File: config.mk
export PLATFORM = ihp-sg13g2
export DESIGN_NAME = alligator_stream
export DESIGN_NICKNAME = d
export VERILOG_FILES = /design/src/rtl/alligator_stream.sv
export SDC_FILE = /design/constraint.sdc
export NUM_CORES = 2
export LEC_CHECK = 0
export CAP_MARGIN = 20
export CORE_MARGIN = 20
export CORE_UTILIZATION = 40
export DETAILED_ROUTE_END_ITERATION = 8
export DONT_BUFFER_PORTS = 1
export PLACE_DENSITY_LB_ADDON = 0.2
export SLEW_MARGIN = 20
export SYNTH_ARGS = -nofsm -noshare
export SYNTH_HDL_FRONTEND = slang
export SYNTH_SLANG_ARGS = --single-unit
File: constraint.sdc
create_clock -name Clk -period 4.9 [get_ports Clk]
set_input_delay 0.98 -clock Clk [delete_from_list [all_inputs] [get_ports Clk]]
set_output_delay 0.98 -clock Clk [all_outputs]
set_load 0.02 [all_outputs]
File: src/rtl/alligator_stream.sv
// alligator_stream
//
// Streaming Williams-Alligator trend detector. Each accepted price sample goes
// into a BLUE_LEN-deep circular history; three window sums (blue/red/green) are
// updated incrementally. Once the history is full, every new sample triggers a
// serial restoring division of each sum by its window length (blue, red, green
// in turn, one quotient bit per cycle) followed by a buy/sell/hold decision.
//
// Ports
//   Clk            rising-edge clock
//   Rst            synchronous active-high reset
//   in_valid       sample present
//   in_ready       block can accept a sample (IDLE only)
//   in_price       unsigned price sample
//   out_valid      one-cycle pulse: new result on recommendation / *_avg
//   recommendation 0 = buy, 1 = sell, 2 = hold
//   blue_avg, red_avg, green_avg  latest window averages (truncated)
//
// Build option
//   ALLIGATOR_CONFIRM_EN  when defined, a changed raw decision must be seen on
//                         two consecutive evaluations before recommendation
//                         follows it.
//
// State  | meaning
// -------+-----------------------------------------------------------
// IDLE   | waiting for a sample, in_ready = 1
// UPDATE | update window sums, write history, advance pointer/count
// DIV    | serial division of blue, red, green sums
// CMP    | result presented, out_valid = 1

module alligator_stream #(
    parameter int unsigned DATA_W    = 32,
    parameter int unsigned BLUE_LEN  = 13,
    parameter int unsigned RED_LEN   = 8,
    parameter int unsigned GREEN_LEN = 5
) (
    input  logic              Clk,
    input  logic              Rst,
    input  logic              in_valid,
    output logic              in_ready,
    input  logic [DATA_W-1:0] in_price,
    output logic              out_valid,
    output logic [1:0]        recommendation,
    output logic [DATA_W-1:0] blue_avg,
    output logic [DATA_W-1:0] red_avg,
    output logic [DATA_W-1:0] green_avg
);

    localparam int unsigned SUM_W  = DATA_W + $clog2(BLUE_LEN + 1);
    localparam int unsigned PTR_W  = $clog2(BLUE_LEN);
    localparam int unsigned PTRX_W = PTR_W + 1;
    localparam int unsigned CNT_W  = $clog2(BLUE_LEN + 1);
    // partial remainder is < 2*L before the trial subtract
    localparam int unsigned REM_W  = $clog2(BLUE_LEN + 1) + 1;
    localparam int unsigned BIT_W  = $clog2(SUM_W);

    typedef enum logic [1:0] {S_IDLE, S_UPDATE, S_DIV, S_CMP} state_t;

    state_t             state_q, state_d;
    logic [DATA_W-1:0]  buf_q [BLUE_LEN];
    logic [DATA_W-1:0]  buf_d [BLUE_LEN];
    logic [PTR_W-1:0]   wr_ptr_q, wr_ptr_d;
    logic [CNT_W-1:0]   cnt_q, cnt_d;
    logic [DATA_W-1:0]  price_q, price_d;
    logic [SUM_W-1:0]   sum_blue_q, sum_blue_d;
    logic [SUM_W-1:0]   sum_red_q, sum_red_d;
    logic [SUM_W-1:0]   sum_green_q, sum_green_d;
    logic [SUM_W-1:0]   quo_q, quo_d;
    logic [REM_W-1:0]   rem_q, rem_d;
    logic [BIT_W-1:0]   bit_q, bit_d;
    logic [1:0]         line_q, line_d;
    logic [DATA_W-1:0]  blue_avg_q, blue_avg_d;
    logic [DATA_W-1:0]  red_avg_q, red_avg_d;
    logic [DATA_W-1:0]  green_avg_q, green_avg_d;
    logic [1:0]         rec_q, rec_d;
`ifdef ALLIGATOR_CONFIRM_EN
    logic [1:0]         last_raw_q, last_raw_d;
    logic               pending_q, pending_d;
`endif

    // Index of the sample leaving a window of length len: (ptr - len) mod BLUE_LEN.
    function automatic logic [PTR_W-1:0] old_idx(input logic [PTR_W-1:0] ptr,
                                                 input int unsigned len);
        logic [PTRX_W-1:0] t;
        t = {1'b0, ptr} + PTRX_W'(BLUE_LEN - len);
        if (t >= PTRX_W'(BLUE_LEN)) begin
            t = t - PTRX_W'(BLUE_LEN);
        end
        return t[PTR_W-1:0];
    endfunction

    function automatic logic [1:0] decide(input logic [DATA_W-1:0] b,
                                          input logic [DATA_W-1:0] r,
                                          input logic [DATA_W-1:0] g);
        if (b > r && r > g) begin
            return 2'd1;
        end else if (b < r && r < g) begin
            return 2'd0;
        end
        return 2'd2;
    endfunction

    // Incremental window sums; unfilled history slots are zero, so warm-up
    // falls out naturally.
    logic [SUM_W-1:0] sum_blue_nx, sum_red_nx, sum_green_nx;
    assign sum_blue_nx  = sum_blue_q  + SUM_W'(price_q) - SUM_W'(buf_q[old_idx(wr_ptr_q, BLUE_LEN)]);
    assign sum_red_nx   = sum_red_q   + SUM_W'(price_q) - SUM_W'(buf_q[old_idx(wr_ptr_q, RED_LEN)]);
    assign sum_green_nx = sum_green_q + SUM_W'(price_q) - SUM_W'(buf_q[old_idx(wr_ptr_q, GREEN_LEN)]);

    logic [CNT_W-1:0] cnt_inc;
    assign cnt_inc = (cnt_q == CNT_W'(BLUE_LEN)) ? cnt_q : cnt_q + CNT_W'(1);

    // Restoring divider step: the dividend shifts out of quo_q MSB-first while
    // quotient bits shift in at the LSB.
    logic [REM_W-1:0] div_len, rem_sh, rem_nx;
    logic [SUM_W-1:0] quo_nx;
    logic             ge;
    logic [1:0]       raw_dec;

    assign div_len = (line_q == 2'd0) ? REM_W'(BLUE_LEN) :
                     (line_q == 2'd1) ? REM_W'(RED_LEN)  : REM_W'(GREEN_LEN);
    assign rem_sh  = {rem_q[REM_W-2:0], quo_q[SUM_W-1]};
    assign ge      = (rem_sh >= div_len);
    assign rem_nx  = ge ? (rem_sh - div_len) : rem_sh;
    assign quo_nx  = {quo_q[SUM_W-2:0], ge};
    // On the final green step quo_nx already holds the green quotient.
    assign raw_dec = decide(blue_avg_q, red_avg_q, quo_nx[DATA_W-1:0]);

    always_comb begin
        state_d     = state_q;
        buf_d       = buf_q;
        wr_ptr_d    = wr_ptr_q;
        cnt_d       = cnt_q;
        price_d     = price_q;
        sum_blue_d  = sum_blue_q;
        sum_red_d   = sum_red_q;
        sum_green_d = sum_green_q;
        quo_d       = quo_q;
        rem_d       = rem_q;
        bit_d       = bit_q;
        line_d      = line_q;
        blue_avg_d  = blue_avg_q;
        red_avg_d   = red_avg_q;
        green_avg_d = green_avg_q;
        rec_d       = rec_q;
`ifdef ALLIGATOR_CONFIRM_EN
        last_raw_d  = last_raw_q;
        pending_d   = pending_q;
`endif
        case (state_q)
            S_IDLE: begin
                if (in_valid) begin
                    price_d = in_price;
                    state_d = S_UPDATE;
                end
            end
            S_UPDATE: begin
                sum_blue_d       = sum_blue_nx;
                sum_red_d        = sum_red_nx;
                sum_green_d      = sum_green_nx;
                buf_d[wr_ptr_q]  = price_q;
                wr_ptr_d         = (wr_ptr_q == PTR_W'(BLUE_LEN - 1)) ? '0 : wr_ptr_q + PTR_W'(1);
                cnt_d            = cnt_inc;
                if (cnt_inc == CNT_W'(BLUE_LEN)) begin
                    state_d = S_DIV;
                    quo_d   = sum_blue_nx;
                    rem_d   = '0;
                    bit_d   = '0;
                    line_d  = 2'd0;
                end else begin
                    state_d = S_IDLE;
                end
            end
            S_DIV: begin
                quo_d = quo_nx;
                rem_d = rem_nx;
                bit_d = bit_q + BIT_W'(1);
                if (bit_q == BIT_W'(SUM_W - 1)) begin
                    bit_d = '0;
                    rem_d = '0;
                    case (line_q)
                        2'd0: begin
                            blue_avg_d = quo_nx[DATA_W-1:0];
                            quo_d      = sum_red_q;
                            line_d     = 2'd1;
                        end
                        2'd1: begin
                            red_avg_d = quo_nx[DATA_W-1:0];
                            quo_d     = sum_green_q;
                            line_d    = 2'd2;
                        end
                        default: begin
                            green_avg_d = quo_nx[DATA_W-1:0];
                            state_d     = S_CMP;
`ifdef ALLIGATOR_CONFIRM_EN
                            if (raw_dec != last_raw_q) begin
                                last_raw_d = raw_dec;
                                pending_d  = 1'b1;
                            end else if (pending_q) begin
                                rec_d     = raw_dec;
                                pending_d = 1'b0;
                            end
`else
                            rec_d = raw_dec;
`endif
                        end
                    endcase
                end
            end
            S_CMP: begin
                state_d = S_IDLE;
            end
            default: begin
                state_d = S_IDLE;
            end
        endcase
    end

    always_ff @(posedge Clk) begin
        if (Rst) begin
            state_q     <= S_IDLE;
            for (int i = 0; i < int'(BLUE_LEN); i++) begin
                buf_q[i] <= '0;
            end
            wr_ptr_q    <= '0;
            cnt_q       <= '0;
            price_q     <= '0;
            sum_blue_q  <= '0;
            sum_red_q   <= '0;
            sum_green_q <= '0;
            quo_q       <= '0;
            rem_q       <= '0;
            bit_q       <= '0;
            line_q      <= '0;
            blue_avg_q  <= '0;
            red_avg_q   <= '0;
            green_avg_q <= '0;
            rec_q       <= 2'd2;
`ifdef ALLIGATOR_CONFIRM_EN
            last_raw_q  <= 2'd2;
            pending_q   <= 1'b0;
`endif
        end else begin
            state_q     <= state_d;
            buf_q       <= buf_d;
            wr_ptr_q    <= wr_ptr_d;
            cnt_q       <= cnt_d;
            price_q     <= price_d;
            sum_blue_q  <= sum_blue_d;
            sum_red_q   <= sum_red_d;
            sum_green_q <= sum_green_d;
            quo_q       <= quo_d;
            rem_q       <= rem_d;
            bit_q       <= bit_d;
            line_q      <= line_d;
            blue_avg_q  <= blue_avg_d;
            red_avg_q   <= red_avg_d;
            green_avg_q <= green_avg_d;
            rec_q       <= rec_d;
`ifdef ALLIGATOR_CONFIRM_EN
            last_raw_q  <= last_raw_d;
            pending_q   <= pending_d;
`endif
        end
    end

    assign in_ready       = (state_q == S_IDLE);
    assign out_valid      = (state_q == S_CMP);
    assign recommendation = rec_q;
    assign blue_avg       = blue_avg_q;
    assign red_avg        = red_avg_q;
    assign green_avg      = green_avg_q;

endmodule

==> summary.txt <==
Pins over their fanout limit -> 1
Power Dens Cells -> 146 nW/um^2
Grt Metal3 use -> 22.7%
DRC -> 0
Startpoint types -> register
Total Wirelength -> 350000 um
WL per Instance -> 37.4 um
Hold EP -> buf_q[271]$_SDFFE_PP0P_
Min-delay src -> buf_q[271]$_SDFFE_PP0P_
Pre-antenna DRT Iters -> 7
Min Tclk post-route -> 4.81 ns
Setup violators final -> 0
Slowest CP cell -> nor4_1
Sink Count -> 712
Fraction of layout cells with a size suffix above 1 -> 5.19%
H-tree depth -> 4
I/O Buffers -> 0
Synth Register Bits -> 712
Final Non-Filler Cells -> 9351
Maxcap violations -> 0
Average size of a mapped cell -> 12.9 sq um
RSZ-0062 raised after global routing -> yes
VDD IR max -> 6950 uV
Worst r2r dst -> sum_green_q[35]$_SDFFE_PP0P_
Placed insts -> 9107
Largest net degree at the start of global routing -> 215
Gp weighted congestion -> 0.678
Netlist cell types -> 41
Final Cycle Share -> 98.2%
Die W -> 573 um
Site Rows -> 140
DRT antenna net count -> 0
Initial Util -> 40.3%
Crit path max fanout -> 8
DRT iter0 DRCs -> 5453
R2R cell count -> 30
GR Layer Usage Metal4 -> 1.58%
Mapped cell area -> 114000 sq um
TritonCTS Buffers -> 106
Fmax -> 208 MHz
Via count -> 63.6k
Status -> finished with violations
Number of global-route vias before repair -> 59.9k
Slew of the pin with the lowest slew margin -> 1.19 ns
Hold Path Stages -> 2
Crit path kind -> reg -> reg
Seq/Total Area, Yosys -> 30.7%
Post-DR vias/cell -> 6.80
Fin. Hold Viols -> 0
R2R Path Start -> wr_ptr_q[0]$_SDFFE_PP0P_
CTS tree -> built
GR Overflow Total -> 0
Tightest Hold Check Type -> reg -> reg
Failing checks -> fanout limit
Synth-to-Final Area Change -> 5.93%
Dpl ws -> -0.290 ns
# Taps -> 0
Final Power -> 17.5 mW
Max stage delay on crit path -> 0.35 ns
Number of diodes -> 0
FF-to-FF setup slack -> 0.09 ns
Crit end category -> register
Required time of the critical path -> 5.16 ns
Final core occ -> 42.7%
First-pass GRT wire length -> 493000 um
Crit path top cell by count -> buf_1
Clock-pin slew of the registers on the worst-case setup and hold paths -> 0.03 ns
Yosys warns -> 1
Synth Instances -> 8773
Lkg Pwr -> 10500 nW
CTS max path bufs -> 3
I/O pins -> 135
Global Route Usage Sum -> 13.3%
DP HPWL -> 285000 um
Fill cell count -> 17.9k
Slew Limit Fails -> 0
Metal2 Track Usage GR -> 28.5%
Post-CTS Hold Buffers -> 0
Min setup slack post-route -> 0.0894 ns
Rel. slew slack -> 52.6%
Die area -> 328000 sq um
Die H -> 573 um
Initial antenna violation count -> 1
Root Buffer -> buf_16
# nets final -> 9381
Core footprint -> 282000 sq um
Critical Path AT -> 5.07 ns
Fin Clk Skew -> 0.0201 ns
Later-pin clock latency in the skew report -> 0.39 ns
GR peak layer -> Metal2
metal layers:
layer / share of wire (%) / wire, um / vias to the layer above
Metal1: - / - / 30147
Metal2: 42 / 147000 / 29471
Metal3: 47 / 163000 / 3541
Metal4: 9.2 / 32000 / 398
Metal5: 2.1 / 7340 / -
flip-flops by register name, summed over array words and instances (netlist names):
signal          cells
price_q            32
quo_q              36
green_avg          32
rem_q               4
state_q             2
recommendation      2
sum_red_q          36
sum_blue_q         36
buf_q             416
bit_q               6
wr_ptr_q            4
sum_green_q        36
red_avg            32
cnt_q               4
blue_avg           32
line_q              2
power breakdown:
part / switching [mW] / total (mW) / internal [mW]
Combinational: 2.33 / 3.97 / 1.63
Sequential: 0.191 / 8.30 / 8.10
Clock: 1.91 / 5.27 / 3.35
synthesized netlist by cell type, drive strengths merged:
library cell / number / area, sq um
or3: 49 / 622
nor4: 54 / 631
nand4: 50 / 544
nand2: 1544 / 11200
or4: 9 / 131
a22oi: 219 / 2380
xor2: 97 / 1410
nor2: 557 / 4080
nor3: 144 / 1320
and3: 43 / 546
xnor2: 283 / 4110
inv: 274 / 1500
nand3b: 60 / 762
mux2: 181 / 3280
and4: 20 / 290
nand2b: 199 / 1810
a21o: 177 / 2250
nand3: 163 / 1480
a221oi: 241 / 3500
buf: 1557 / 14900
o21ai: 676 / 6130
and2: 126 / 1140
tiehi: 1 / 7.26
mux4: 82 / 3120
a21oi: 1002 / 9150
nor2b: 159 / 1440
or2: 94 / 853
dfrbpq: 712 / 34900
area by class of cell:
type | instances | area (sq um) | share of cell area, %
tie cells | 712 | 5170 | 4.30
clock buffers | 113 | 5130 | 4.26
repair buffers | 1311 | 11100 | 9.23
flip-flops and latches | 712 | 34900 | 29.0
multi-input cells | 6229 | 62500 | 51.9
inverters | 274 | 1500 | 1.25
timing repair:
action | CTS | global route
endpoints found under the setup margin | 11 | 34
setup buffers | 7 | 125
endpoints found under the hold margin | 0 | 0
pin swaps | 11 | 114
gates resized for setup | 11 | 253
kinds of logic (layout without fill, tap and decap cells):
logic type	count (synthesis)	after routing	synth area share, %
compound gates	2315	2315	20.6
other cells	1	712	0.00639
simple gates	3271	3271	23.7
mux	263	263	5.65
flops	712	712	30.7
buf+inv	1831	1698	14.5
xor+xnor	380	380	4.86
worst max-delay path, delay by kind of cell (launching register included):
kind	cells	cell delay (ns)
compound gates	2	0.28
xor+xnor	1	0.14
buf+inv	10	1.51
flops	1	0.26
mux	2	0.36
simple gates	15	2.13
how the worst max path moves through the flow:
stage / startpoint / end / slack, ns / depth (start not counted)
6_report: wr_ptr_q[0]$_SDFFE_PP0P_ / sum_green_q[35]$_SDFFE_PP0P_ / 0.09 / 30
5_1_grt: wr_ptr_q[1]$_SDFFE_PP0P_ / sum_green_q[35]$_SDFFE_PP0P_ / -0.18 / 31
4_1_cts: wr_ptr_q[1]$_SDFFE_PP0P_ / sum_red_q[35]$_SDFFE_PP0P_ / 0.009 / 32
3_5_place_dp: wr_ptr_q[0]$_SDFFE_PP0P_ / sum_red_q[35]$_SDFFE_PP0P_ / -0.29 / 31
3_3_place_gp: wr_ptr_q[0]$_SDFFE_PP0P_ / sum_red_q[35]$_SDFFE_PP0P_ / -0.37 / 31
2_1_floorplan: wr_ptr_q[0]$_SDFFE_PP0P_ / sum_red_q[35]$_SDFFE_PP0P_ / 0.95 / 35
metrics by stage:
step	TNS, ns	hold WS [ns]	area (sq um)
floorplan	0	0.275	119000
global placement	-2.33	0.287	112000
detailed placement	-2.15	0.294	113000
CTS	0	0.303	118000
global route	-1.10	0.316	120000
finish	0	0.305	120000
layout by cell type, fill, tap and decap left out, types with 161 or more instances in the layout:
cell type  count
a21o_1       174
a21oi_1      983
a221oi_1     241
a22oi_1      219
buf_1       1042
buf_2        161
dfrbpq_1     708
inv_1        271
mux2_1       181
nand2_1     1534
nand2b_1     190
nand3_1      163
nor2_1       536
o21ai_1      676
tiehi        712
xnor2_1      283
(Power assumes the default switching activity.)
